**src/rtl/mem_access_stage_pkg.sv**
```systemverilog
// Shared definitions for the MEM stage: load/store operation codes, FSM state
// and access-size types, and big-endian byte-lane numbering.
package mem_access_stage_pkg;

    localparam logic [5:0] OP_LB  = 6'h30;
    localparam logic [5:0] OP_LBU = 6'h31;
    localparam logic [5:0] OP_LH  = 6'h32;
    localparam logic [5:0] OP_LHU = 6'h33;
    localparam logic [5:0] OP_LW  = 6'h34;
    localparam logic [5:0] OP_SB  = 6'h38;
    localparam logic [5:0] OP_SH  = 6'h39;
    localparam logic [5:0] OP_SW  = 6'h3A;

    // Lane 0 is the most significant byte of the word.
    localparam logic [1:0] BYTE_LANE0 = 2'd0;
    localparam logic [1:0] BYTE_LANE1 = 2'd1;
    localparam logic [1:0] BYTE_LANE2 = 2'd2;
    localparam logic [1:0] BYTE_LANE3 = 2'd3;

    typedef enum logic {
        IDLE,
        BUSY
    } state_t;

    typedef enum logic [1:0] {
        SzByte,
        SzHalf,
        SzWord
    } size_t;

endpackage

```
**src/rtl/mem_align.sv**
```systemverilog
// Combinational big-endian alignment: store byte-enables/lane replication,
// load lane extraction with sign/zero extension, and the misaligned flag.
module mem_align
    import mem_access_stage_pkg::*;
(
    input  logic [5:0]  op,
    input  logic [1:0]  addr_lo,
    input  logic [31:0] store_data,
    input  logic [31:0] rdata,
    output logic [3:0]  be,
    output logic [31:0] wdata,
    output logic [31:0] load_data,
    output logic        misaligned
);

    size_t       size;
    logic        sext;
    logic [7:0]  byte_v;
    logic [15:0] half_v;

    always_comb begin
        size = SzWord;
        sext = 1'b0;
        case (op)
            OP_LB:          begin size = SzByte; sext = 1'b1; end
            OP_LBU, OP_SB:  size = SzByte;
            OP_LH:          begin size = SzHalf; sext = 1'b1; end
            OP_LHU, OP_SH:  size = SzHalf;
            OP_LW, OP_SW:   size = SzWord;
            default:        size = SzWord;
        endcase
    end

    always_comb begin
        unique case (addr_lo)
            BYTE_LANE0: byte_v = rdata[31:24];
            BYTE_LANE1: byte_v = rdata[23:16];
            BYTE_LANE2: byte_v = rdata[15:8];
            BYTE_LANE3: byte_v = rdata[7:0];
        endcase
    end

    assign half_v = addr_lo[1] ? rdata[15:0] : rdata[31:16];

    always_comb begin
        be         = 4'b1111;
        wdata      = store_data;
        load_data  = rdata;
        misaligned = 1'b0;
        case (size)
            SzByte: begin
                be        = 4'b1000 >> addr_lo;
                wdata     = {4{store_data[7:0]}};
                load_data = sext ? {{24{byte_v[7]}}, byte_v} : {24'h0, byte_v};
            end
            SzHalf: begin
                be         = addr_lo[1] ? 4'b0011 : 4'b1100;
                wdata      = {2{store_data[15:0]}};
                load_data  = sext ? {{16{half_v[15]}}, half_v} : {16'h0, half_v};
                misaligned = addr_lo[0];
            end
            default: begin
                misaligned = (addr_lo != 2'b00);
            end
        endcase
    end

endmodule

```
**config.mk**
```make
export PLATFORM = ihp-sg13g2
export DESIGN_NAME = mem_align
export DESIGN_NICKNAME = d
export VERILOG_FILES = /design/src/rtl/mem_access_stage_pkg.sv /design/src/rtl/mem_align.sv
export SDC_FILE = /design/constraint.sdc
export NUM_CORES = 1
export LEC_CHECK = 0
export ABC_AREA = 1
export BUFFER_PORTS_ARGS = -buffer_cell sg13g2_buf_4
export CORE_MARGIN = 20
export CORE_UTILIZATION = 41
export DETAILED_ROUTE_END_ITERATION = 10
export GPL_ROUTABILITY_DRIVEN = 0
export PLACE_DENSITY = 0.91
export SYNTH_ARGS = -nofsm -noshare
export SYNTH_HDL_FRONTEND = slang
export SYNTH_SLANG_ARGS = --single-unit
export TNS_END_PERCENT = 30
```
**constraint.sdc**
```tcl
create_clock -name vclk -period 2.2
set_input_delay 0.22 -clock vclk [all_inputs]
set_output_delay 0.22 -clock vclk [all_outputs]
set_load 0.005 [all_outputs]
```
-- Word level (Yosys, flattened, before mapping)
Cells that the tools add are included.
- register bits: 0
- input bits: 72
- output and inout bits: 69
- equal/unequal tests: 10
- shift operators: 1
- muxes and demuxes: 11
- reduce and logical (&&, ||, !) cells: 6
- operators with widths (cell ; count):
    $pmux W32 S2 ; 2
    $mux W32 ; 2
    $eq A6 B6 Y1 const B ; 6
    $pmux W8 S4 ; 1
    $mux W16 ; 1
    $pmux W4 S2 ; 1
    $reduce_or A3 Y1 ; 2
    $eq A2 B1 Y1 const B ; 2
    $eq A2 B2 Y1 const B ; 2
    $logic_not A2 Y1 ; 2
    $mux W4 ; 1
    $pmux W2 S2 ; 1
    $shr A4 B2 Y4 const A ; 1
    $pmux W1 S2 ; 1
    $reduce_bool A2 Y1 ; 1
    $reduce_or A2 Y1 ; 1
    $mux W1 ; 1

-- Logic depth before layout (Yosys ltp)
Gate-level depths: netlist (run 1).
- depth after elaboration: 5
- mapped depth: 9
- mapped depth without buffers: 9

-- Worst setup path after synthesis (run 1)
Ideal clock, no wire load.
- kind: in2out
- start: input port op[1]
- end: output port load_data[7]
- data arrival time: 0.849 ns
- data required time: 1.980 ns
- path slack: 1.131 ns
- cell stages on the path: 9
- path buffers: 1
- cells stage by stage: inv_1 -> nor2_1 -> nor2_2 -> nand2_2 -> nand2_2 -> buf_8 -> nand2_2 -> a21oi_1 -> o21ai_1
- word-level cells in the longest chain between the ends: 5
- elaborated cells between the ends (all ways): 12
- those cells by class: eq/ne (7); mux (2); reduce/logical (3)
- RTL lines (element ; RTL line ; text):
    start: declaration ; mem_align.sv:6 ; input logic [5:0] op,
    $eq A6 B6 Y1 ; mem_align.sv:24 ; case (op)
    $reduce_or A3 Y1 (no line) ; - ;
    $pmux W2 S2 (*) ; mem_align.sv:24 ;
    $eq A2 B1 Y1 or $logic_not A2 Y1 (tied branches) ; mem_align.sv:50 ; case (size)
    $pmux W32 S2 (*) ; mem_align.sv:50 ;
    end: declaration ; mem_align.sv:12 ; output logic [31:0] load_data,
Every way passes the cells marked *; elsewhere a longest branch is shown, timed or not.

-- Worst setup path in the final report (run 1)
- start: input port op[4]
- end: output port wdata[18]
- word-level cells in the longest chain between the ends: 5
- elaborated cells between the ends (all ways): 12
- those cells by class: eq/ne (7); mux (2); reduce/logical (3)
- RTL lines (element ; RTL line ; text):
    $eq A6 B6 Y1 ; mem_align.sv:24 ;
    $reduce_or A3 Y1 (no line) ; - ;
    $pmux W2 S2 (*) ; mem_align.sv:24 ;
    $eq A2 B1 Y1 or $logic_not A2 Y1 (tied branches) ; mem_align.sv:50 ;
    $pmux W32 S2 (*) ; mem_align.sv:50 ;
    end: declaration ; mem_align.sv:11 ; output logic [31:0] wdata,
Marked as above.

==> impl_metrics.env, run 1 <==
export IMPL_grt_max_degree=9
export IMPL_arrival_ns=1.44
export IMPL_drv_cap=0
export IMPL_ys_types=21
export IMPL_cp_start_kind="input port"
export IMPL_layout_drive_gt1_share_pct=45.17
export IMPL_final_cells=352
export IMPL_ant_nets=0
export IMPL_synthToLayoutAreaGrowth_pct=108.3
export IMPL_hpwl_mm=8.852
export IMPL_core_area_sq_um=4287
export IMPL_crit_required_ns=1.98
export IMPL_nets=426
export IMPL_hp_class="in -> out"
export IMPL_combPwrFrac_pct=100.0
export IMPL_power_leader="combinational logic"
export IMPL_track_usage_pct=11.55
export IMPL_grt_pass1_wl_mm=14.30
export IMPL_crit_top_cell="nand2_2"
export IMPL_power_frac_seq_pct=0
export IMPL_switchingPower_uw=113.1
export IMPL_post_cts_setup_buffers=0
export IMPL_wl_metal4_um=513
export IMPL_max_slew_margin_pct=86.08
export IMPL_fillerInstances=149
export IMPL_end_kind="primary output"
export IMPL_diodes=0
export IMPL_synth_area_sq_um=1847
export IMPL_synth_cells=212
export IMPL_worstSetupPathType="in -> out"
export IMPL_pre_cts_ws_ns=0.5656
export IMPL_fin_hold_ws_ns=0.5705
export IMPL_cts_repair_resized=0
export IMPL_avgRoutedWirePerCell_um=27.52
export IMPL_dr_pass1_iters=4
export IMPL_nWellTaps=0
export IMPL_p_per_area_nw_per_um2=76.25
export IMPL_num_vias=1984
export IMPL_critical_path_top_delay_family="buffers and inverters"
export IMPL_ys_seq_area_share_pct=0
export IMPL_drv_fanout=0
export IMPL_path_max_fanout=8
export IMPL_yosysWarnings=0
export IMPL_crit_slowest_cell="buf_1"
export IMPL_powerSeq_uw=0
export IMPL_setup_tns_ns=0
export IMPL_dieArea_sq_um=11470
export IMPL_ir_drop_v=0.0008925
export IMPL_fin_ws_ns=0.5388
export IMPL_die_y_um=107.1
export IMPL_crit_path_max_incr_delay_ns=0.24
export IMPL_intPower_uw=180.1
export IMPL_switching_share_pct=38.57
export IMPL_power_leakage_uw=0.07790
export IMPL_io_pins=141
export IMPL_outcome="finished, final reports clean"
export IMPL_fmax_mhz=602.0
export IMPL_seq_cell_count=0
export IMPL_placed_cells=352
export IMPL_first_iter_violations=126
export IMPL_post_route_period_util_pct=75.51
export IMPL_ctsHoldBuffers=0
export IMPL_io_buffers=141
export IMPL_fp_row_count=17
export IMPL_synthesis_nets=284
export IMPL_comb_power_uw=293
export IMPL_regArea_sq_um=0
export IMPL_clkbuf_count=0
export IMPL_utilization_pct=89.72
export IMPL_routed_via_density=5.636
export IMPL_finalSetupViolCount=0
export IMPL_wl_metal3_mm=3.605
export IMPL_antenna_found_initial=0
export IMPL_drc_errors=0
export IMPL_drv_slew=0
export IMPL_min_period_ns=1.661
export IMPL_path_cells="buf_4 > nand2_2 > nor2_1 > nand2_2 > nand2_2 > buf_1 > buf_1 > mux2_1 > buf_4"
export IMPL_routed_wl_mm=9.687
export IMPL_grt_pass1_vias=1905
export IMPL_hold_viol_final=0
export IMPL_path_buf_inv=4
export IMPL_avgSynthCellArea_sq_um=8.713
export IMPL_worst_pin_slew_ns=0.3490
export IMPL_rsz0062_at_grt="false"
export IMPL_initial_core_util_pct=43.08
export IMPL_wl_metal2_mm=5.568
export IMPL_die_w_um=107.1
export IMPL_overflow=0
-- Yosys cell counts (all sizes together) --
cell,n,area [sq um]
nand4,2,21.77
nand2b,2,18.14
nor3,2,18.14
mux2,8,145.2
nor2,8,76.20
nand3,37,335.7
a21oi,10,90.72
a22oi,8,86.79
and2,1,9.072
nand2,57,446.3
nor2b,2,18.14
or2,1,9.072
inv,32,181.4
o21ai,25,226.8
buf,17,163.3
-- power groups by stage --
| stage | registers (uW) | clock network [uW] | logic (uW) |
|---|---|---|---|
| after floorplan | 0 | 0 | 85.3 |
| after global placement | 0 | 0 | 285 |
| after detailed placement | 0 | 0 | 292 |
| after CTS | 0 | 0 | 294 |
| after global routing | 0 | 0 | 314 |
-- kinds of logic (layout without fill, tap and decap cells) --
kind of cell | Yosys count | count (layout) | synth area share [%]
and+or+nand+nor | 112 | 112 | 51.58
AOI/OAI and AO/OA | 43 | 43 | 21.89
buffers and inverters | 49 | 189 | 18.67
muxes | 8 | 8 | 7.860
-- through the flow --
| stage | power, uW | cell area, sq um |
|---|---|---|
| 3_5_place_dp | 292.5 | 3847 |
| 5_1_grt | 314.2 | 3847 |
| 4_1_cts | 293.7 | 3847 |
| 6_report | 293.3 | 3847 |
| 2_1_floorplan | 85.29 | 1847 |
| 3_3_place_gp | 284.7 | 3847 |
-- layer usage --
layer | GRT usage (%) | part of all wire (%) | vias to the layer above
Metal3 | 15.25 | 37 | 96
Metal5 | 0 | 0 | -
Metal4 | 0.4376 | 5.3 | 0
Metal1 | - | - | 973
Metal2 | 32.95 | 57 | 915
-- worst paths after layout --
| path | to | slack, ns | depth (start not counted) | from |
|---|---|---|---|---|
| min | wdata[1] | 0.57 | 2 | store_data[1] |
| max | wdata[18] | 0.54 | 9 | op[4] |
-- cell usage in the layout (no fill, tap or decap) --
cell	synthesis	layout
a22oi_1	8	8
nor2b_1	2	2
mux2_1	8	8
nand2_1	48	48
nand2b_1	2	2
nor3_1	2	2
nor2_1	3	3
or2_1	1	1
nor2_2	5	5
nand4_1	2	2
nand2_2	9	9
and2_1	1	1
inv_1	28	28
o21ai_1	25	25
nand3_1	37	37
buf_4	2	141
a21oi_1	10	10
inv_2	4	4
buf_1	9	16
-- layout make-up --
cell class         count  area (sq um)  area share [%]
inverters             32         181.4           4.717
multi-input cells    163          1502           39.06
repair buffers       157          2163           56.23
(Power assumes the default switching activity.)
==> run 2, diff against run 1 <==
--- a/config.mk
+++ b/config.mk
@@ -5,13 +5,13 @@
 export SDC_FILE = /design/constraint.sdc
 export NUM_CORES = 1
 export LEC_CHECK = 0
-export ABC_AREA = 1
+export ABC_AREA = 0
 export BUFFER_PORTS_ARGS = -buffer_cell sg13g2_buf_4
 export CORE_MARGIN = 20
-export CORE_UTILIZATION = 41
+export CORE_UTILIZATION = 35
 export DETAILED_ROUTE_END_ITERATION = 10
 export GPL_ROUTABILITY_DRIVEN = 0
-export PLACE_DENSITY = 0.91
+export PLACE_DENSITY = 0.8
 export SYNTH_ARGS = -nofsm -noshare
 export SYNTH_HDL_FRONTEND = slang
 export SYNTH_SLANG_ARGS = --single-unit
==> constraint.sdc (replaced) <==
create_clock -name vclk -period 1.38
set_input_delay 0.138 -clock vclk [all_inputs]
set_output_delay 0.138 -clock vclk [all_outputs]
set_load 0.005 [all_outputs]
==> impl_metrics.env, run 2 <==
export IMPL_outcome="finished, final reports clean"
export IMPL_worstSetupPathType="in -> out"
export IMPL_grt_pass1_wl_mm=13.72
export IMPL_holdPathEnd="wdata[6]"
export IMPL_avgRoutedWirePerCell_um=27.55
export IMPL_initial_core_util_pct=36.67
export IMPL_dr_pass1_iters=4
export IMPL_wl_metal4_um=144
export IMPL_rsz0062_at_grt="false"
export IMPL_grt_pass1_vias=1891
export IMPL_power_uw=441.3
export IMPL_power_leakage_uw=0.1230
export IMPL_ir_drop_v=0.0009893
export IMPL_final_cells=343
export IMPL_synth_common_cells="34 x nand2_1, 32 x nand3_1, 28 x o21ai_1"
export IMPL_powerSeq_uw=0
export IMPL_wl_metal2_mm=5.826
export IMPL_wl_metal3_mm=3.480
export IMPL_ant_nets=0
export IMPL_ys_seq_area_share_pct=0
export IMPL_routed_via_density=5.318
export IMPL_min_from="store_data[6]"
export IMPL_switchingPower_uw=163.7
export IMPL_io_buffers=141
export IMPL_seq_cell_count=0
export IMPL_fin_hold_ws_ns=0.4114
export IMPL_drv_fanout=0
export IMPL_synthToLayoutAreaGrowth_pct=102.7
export IMPL_track_usage_pct=9.447
export IMPL_io_pins=141
export IMPL_drc_errors=0
export IMPL_fmax_mhz=780.2
export IMPL_synthesis_nets=272
export IMPL_yosysTopAreaCell="mux2_1"
export IMPL_final_cell_mix="141 x buf_4, 34 x nand2_1, 32 x nand3_1, 28 x o21ai_1"
export IMPL_post_cts_setup_buffers=0
export IMPL_nets=417
export IMPL_crit_required_ns=1.24
export IMPL_synth_cells=200
export IMPL_yosysMostFrequentCell="nand2_1"
export IMPL_final_common_cell="buf_4"
export IMPL_path_max_fanout=8
export IMPL_core_area_sq_um=5343
export IMPL_hp_class="in -> out"
export IMPL_finalSetupViolCount=0
export IMPL_layout_drive_gt1_share_pct=44.90
export IMPL_switching_share_pct=37.08
export IMPL_routed_wl_mm=9.450
export IMPL_diodes=0
export IMPL_top_layer="Metal4"
export IMPL_post_route_period_util_pct=92.88
export IMPL_num_vias=1824
export IMPL_hold_viol_final=0
export IMPL_intPower_uw=277.6
export IMPL_hold_depth=2
export IMPL_drv_slew=0
export IMPL_power_frac_seq_pct=0
export IMPL_comb_power_uw=441
export IMPL_arrival_ns=1.14
export IMPL_crit_path_max_incr_delay_ns=0.20
export IMPL_antenna_found_initial=0
export IMPL_cp_start_kind="input port"
export IMPL_critical_path_top_delay_family="buffers and inverters"
export IMPL_regArea_sq_um=0
export IMPL_multi_input_area_sq_um=1635
export IMPL_p_per_area_nw_per_um2=111.1
export IMPL_fillerInstances=286
export IMPL_crit_slowest_cell="nor3_2"
export IMPL_setup_tns_ns=0
export IMPL_fp_row_count=19
export IMPL_max_slew_margin_pct=86.45
export IMPL_die_y_um=114.8
export IMPL_combPwrFrac_pct=100.0
export IMPL_overflow=0
export IMPL_synth_area_sq_um=1960
export IMPL_die_w_um=114.8
export IMPL_dieArea_sq_um=13180
export IMPL_synthTopCellsByArea="mux2_1 18%, nand3_1 15%, o21ai_1 13%"
export IMPL_grt_max_degree=9
export IMPL_end_kind="primary output"
export IMPL_power_leader="combinational logic"
export IMPL_yosysTopAreaCellShare_pct=17.60
export IMPL_nWellTaps=0
export IMPL_min_period_ns=1.282
export IMPL_worst_pin_slew_ns=0.3398
export IMPL_path_buf_inv=4
export IMPL_placed_cells=343
export IMPL_drv_cap=0
export IMPL_ys_types=25
export IMPL_first_iter_violations=87
export IMPL_hpwl_mm=8.549
export IMPL_clkbuf_count=0
export IMPL_avgSynthCellArea_sq_um=9.798
export IMPL_yosysWarnings=0
export IMPL_path_cells="buf_4 > nand3b_1 > buf_2 > nor3_2 > buf_2 > mux2_1 > buf_4"
run 2: cell count changes after synthesis, sizes merged, moves of 3 or more:
cell and change:
buf +5, inv -13, nand2 -23, o21ai +3, nor2 -6, a21oi -7, nand2b +15, nand3 -5
mux2 +11
run 2: through the flow:
step,utilization [%],cell area [sq um],setup WS [ns]
2_1_floorplan,-,1960,0.3757
3_3_place_gp,74.23,3966,0.1017
3_5_place_dp,74.23,3966,0.06173
4_1_cts,74.23,3966,0.05376
5_1_grt,74.33,3972,0.02401
6_report,74.33,3972,0.09823
run 2: power by group through the flow:
stage / sequential (uW) / clock (uW) / combinational [uW]
2_1_floorplan: 0 / 0 / 141
3_3_place_gp: 0 / 0 / 436
3_5_place_dp: 0 / 0 / 442
4_1_cts: 0 / 0 / 444
5_1_grt: 0 / 0 / 474
run 2: kinds of logic after synthesis:
family / synth area share (%)
AOI/OAI and AO/OA: 22.39
buffers and inverters: 16.58
muxes: 17.60
and+or+nand+nor: 43.43
run 2: layout make-up:
| cell class | count | share of cell area, % |
|---|---|---|
| inverter | 19 | 2.604 |
| multi-input combinational | 159 | 41.16 |
| timing repair buffer | 165 | 56.24 |
run 2: worst max-delay path by stage:
stage | from | to | slack [ns] | cells after the start
2_1_floorplan | op[2] | wdata[10] | 0.38 | 5
3_3_place_gp | op[2] | wdata[31] | 0.10 | 9
3_5_place_dp | op[2] | wdata[26] | 0.06 | 9
4_1_cts | op[2] | wdata[26] | 0.05 | 9
5_1_grt | op[2] | wdata[15] | 0.02 | 7
6_report | op[2] | wdata[15] | 0.1 | 7
run 2: what timing repair did:
action | 4_1_cts | 5_1_grt
resized for setup | 0 | 3
endpoints found under the setup margin | 0 | 6
hold buffers | 0 | 0
run 2: metal layers:
metal	vias to the layer above	track usage [%]
Metal5	-	0
Metal4	0	0
Metal2	830	26.63
Metal3	30	12.91
Metal1	964	-
==> run 3, diff against run 2 <==
--- a/config.mk
+++ b/config.mk
@@ -12,6 +12,7 @@
 export DETAILED_ROUTE_END_ITERATION = 10
 export GPL_ROUTABILITY_DRIVEN = 0
 export PLACE_DENSITY = 0.8
+export RECOVER_POWER = 50
 export SYNTH_ARGS = -nofsm -noshare
 export SYNTH_HDL_FRONTEND = slang
 export SYNTH_SLANG_ARGS = --single-unit
==> impl_metrics.env, run 3 (same netlist as run 2, synthesis figures left out) <==
export IMPL_end_kind="primary output"
export IMPL_max_slew_margin_pct=86.23
export IMPL_regArea_sq_um=0
export IMPL_post_route_period_util_pct=92.84
export IMPL_pre_cts_ws_ns=0.06173
export IMPL_crit_path_max_incr_delay_ns=0.20
export IMPL_switchingPower_uw=161.7
export IMPL_fin_hold_ws_ns=0.4917
export IMPL_fin_ws_ns=0.09881
export IMPL_synthToLayoutAreaGrowth_pct=102.7
export IMPL_seq_cell_count=0
export IMPL_outcome="finished, final reports clean"
export IMPL_p_per_area_nw_per_um2=108.0
export IMPL_path_buf_inv=4
export IMPL_routed_via_density=5.391
export IMPL_worstSetupPathType="in -> out"
export IMPL_power_frac_seq_pct=0
export IMPL_num_vias=1849
export IMPL_fillerInstances=286
export IMPL_drc_errors=0
export IMPL_path_cells="buf_4 > nand3b_1 > buf_2 > nor3_2 > buf_2 > mux2_1 > buf_4"
export IMPL_hpwl_mm=8.549
export IMPL_power_leakage_uw=0.1192
export IMPL_hold_viol_final=0
export IMPL_drv_slew=0
export IMPL_grt_max_degree=9
export IMPL_ctsHoldBuffers=0
export IMPL_io_pins=141
export IMPL_powerSeq_uw=0
export IMPL_setup_tns_ns=0
export IMPL_power_uw=429.0
export IMPL_intPower_uw=267.2
export IMPL_power_leader="combinational logic"
export IMPL_routed_wl_mm=9.515
export IMPL_ant_nets=0
export IMPL_arrival_ns=1.14
export IMPL_cp_start_kind="input port"
export IMPL_core_area_sq_um=5343
export IMPL_grt_pass1_wl_mm=13.72
export IMPL_min_period_ns=1.281
export IMPL_path_max_fanout=8
export IMPL_grt_pass1_vias=1891
export IMPL_rsz0062_at_grt="false"
export IMPL_critical_path_top_delay_family="buffers and inverters"
export IMPL_nWellTaps=0
export IMPL_clkbuf_count=0
export IMPL_overflow=0
export IMPL_switching_share_pct=37.70
export IMPL_dieArea_sq_um=13180
export IMPL_first_iter_violations=91
export IMPL_final_common_cell="buf_4"
export IMPL_fp_row_count=19
export IMPL_initial_core_util_pct=36.67
export IMPL_layout_drive_gt1_share_pct=37.61
export IMPL_antenna_found_initial=0
export IMPL_fmax_mhz=780.5
export IMPL_utilization_pct=74.33
export IMPL_drv_cap=0
export IMPL_worst_pin_slew_ns=0.3454
export IMPL_ir_drop_v=0.0009856
export IMPL_track_usage_pct=9.447
export IMPL_comb_power_uw=429
export IMPL_finalSetupViolCount=0
export IMPL_drv_fanout=0
export IMPL_io_buffers=141
export IMPL_nets=417
export IMPL_die_w_um=114.8
export IMPL_final_cell_mix="116 x buf_4, 34 x nand2_1, 32 x nand3_1, 28 x o21ai_1"
export IMPL_combPwrFrac_pct=100.0
export IMPL_diodes=0
export IMPL_crit_required_ns=1.24
export IMPL_avgRoutedWirePerCell_um=27.74
export IMPL_crit_slowest_cell="nor3_2"
export IMPL_hp_class="in -> out"
export IMPL_die_y_um=114.8
export IMPL_dr_pass1_iters=4
-- run 3: repair_timing --
action	4_1_cts	5_1_grt
endpoints found under the setup margin	0	6
setup buffers	0	0
gates resized for setup	0	3
hold endpoints to repair	0	0
-- run 3: per-stage QoR --
step           area (sq um)  cells
3_5_place_dp           3966    343
5_1_grt                3972    343
6_report               3972    343
3_3_place_gp           3966    343
4_1_cts                3966    343
2_1_floorplan          1960    200
-- run 3: worst paths after layout --
path                        from  cells past startpoint  slack (ns)   endpoint
setup / recovery           op[2]                      7         0.1  wdata[15]
hold / removal    store_data[13]                      4        0.49  wdata[29]
-- run 3: power by group through the flow --
stage                     registers, uW  logic [uW]  clock network, uW
after floorplan                       0         141                  0
after global placement                0         436                  0
after detailed placement              0         442                  0
after CTS                             0         444                  0
after global routing                  0         461                  0
-- run 3: final cells by class --
cell class	instances	area (sq um)	share of cell area, %
Timing Repair Buffer	165	2234	56.24
Inverter	19	103.4	2.604
Multi-Input combinational cell	159	1635	41.16
-- run 3: metal layers --
metal | global-route usage [%] | wire (um) | vias to the layer above
Metal4 | 0 | 161 | 0
Metal3 | 12.91 | 3515 | 35
Metal2 | 26.63 | 5838 | 849
Metal5 | 0 | 0 | -
Metal1 | - | - | 965
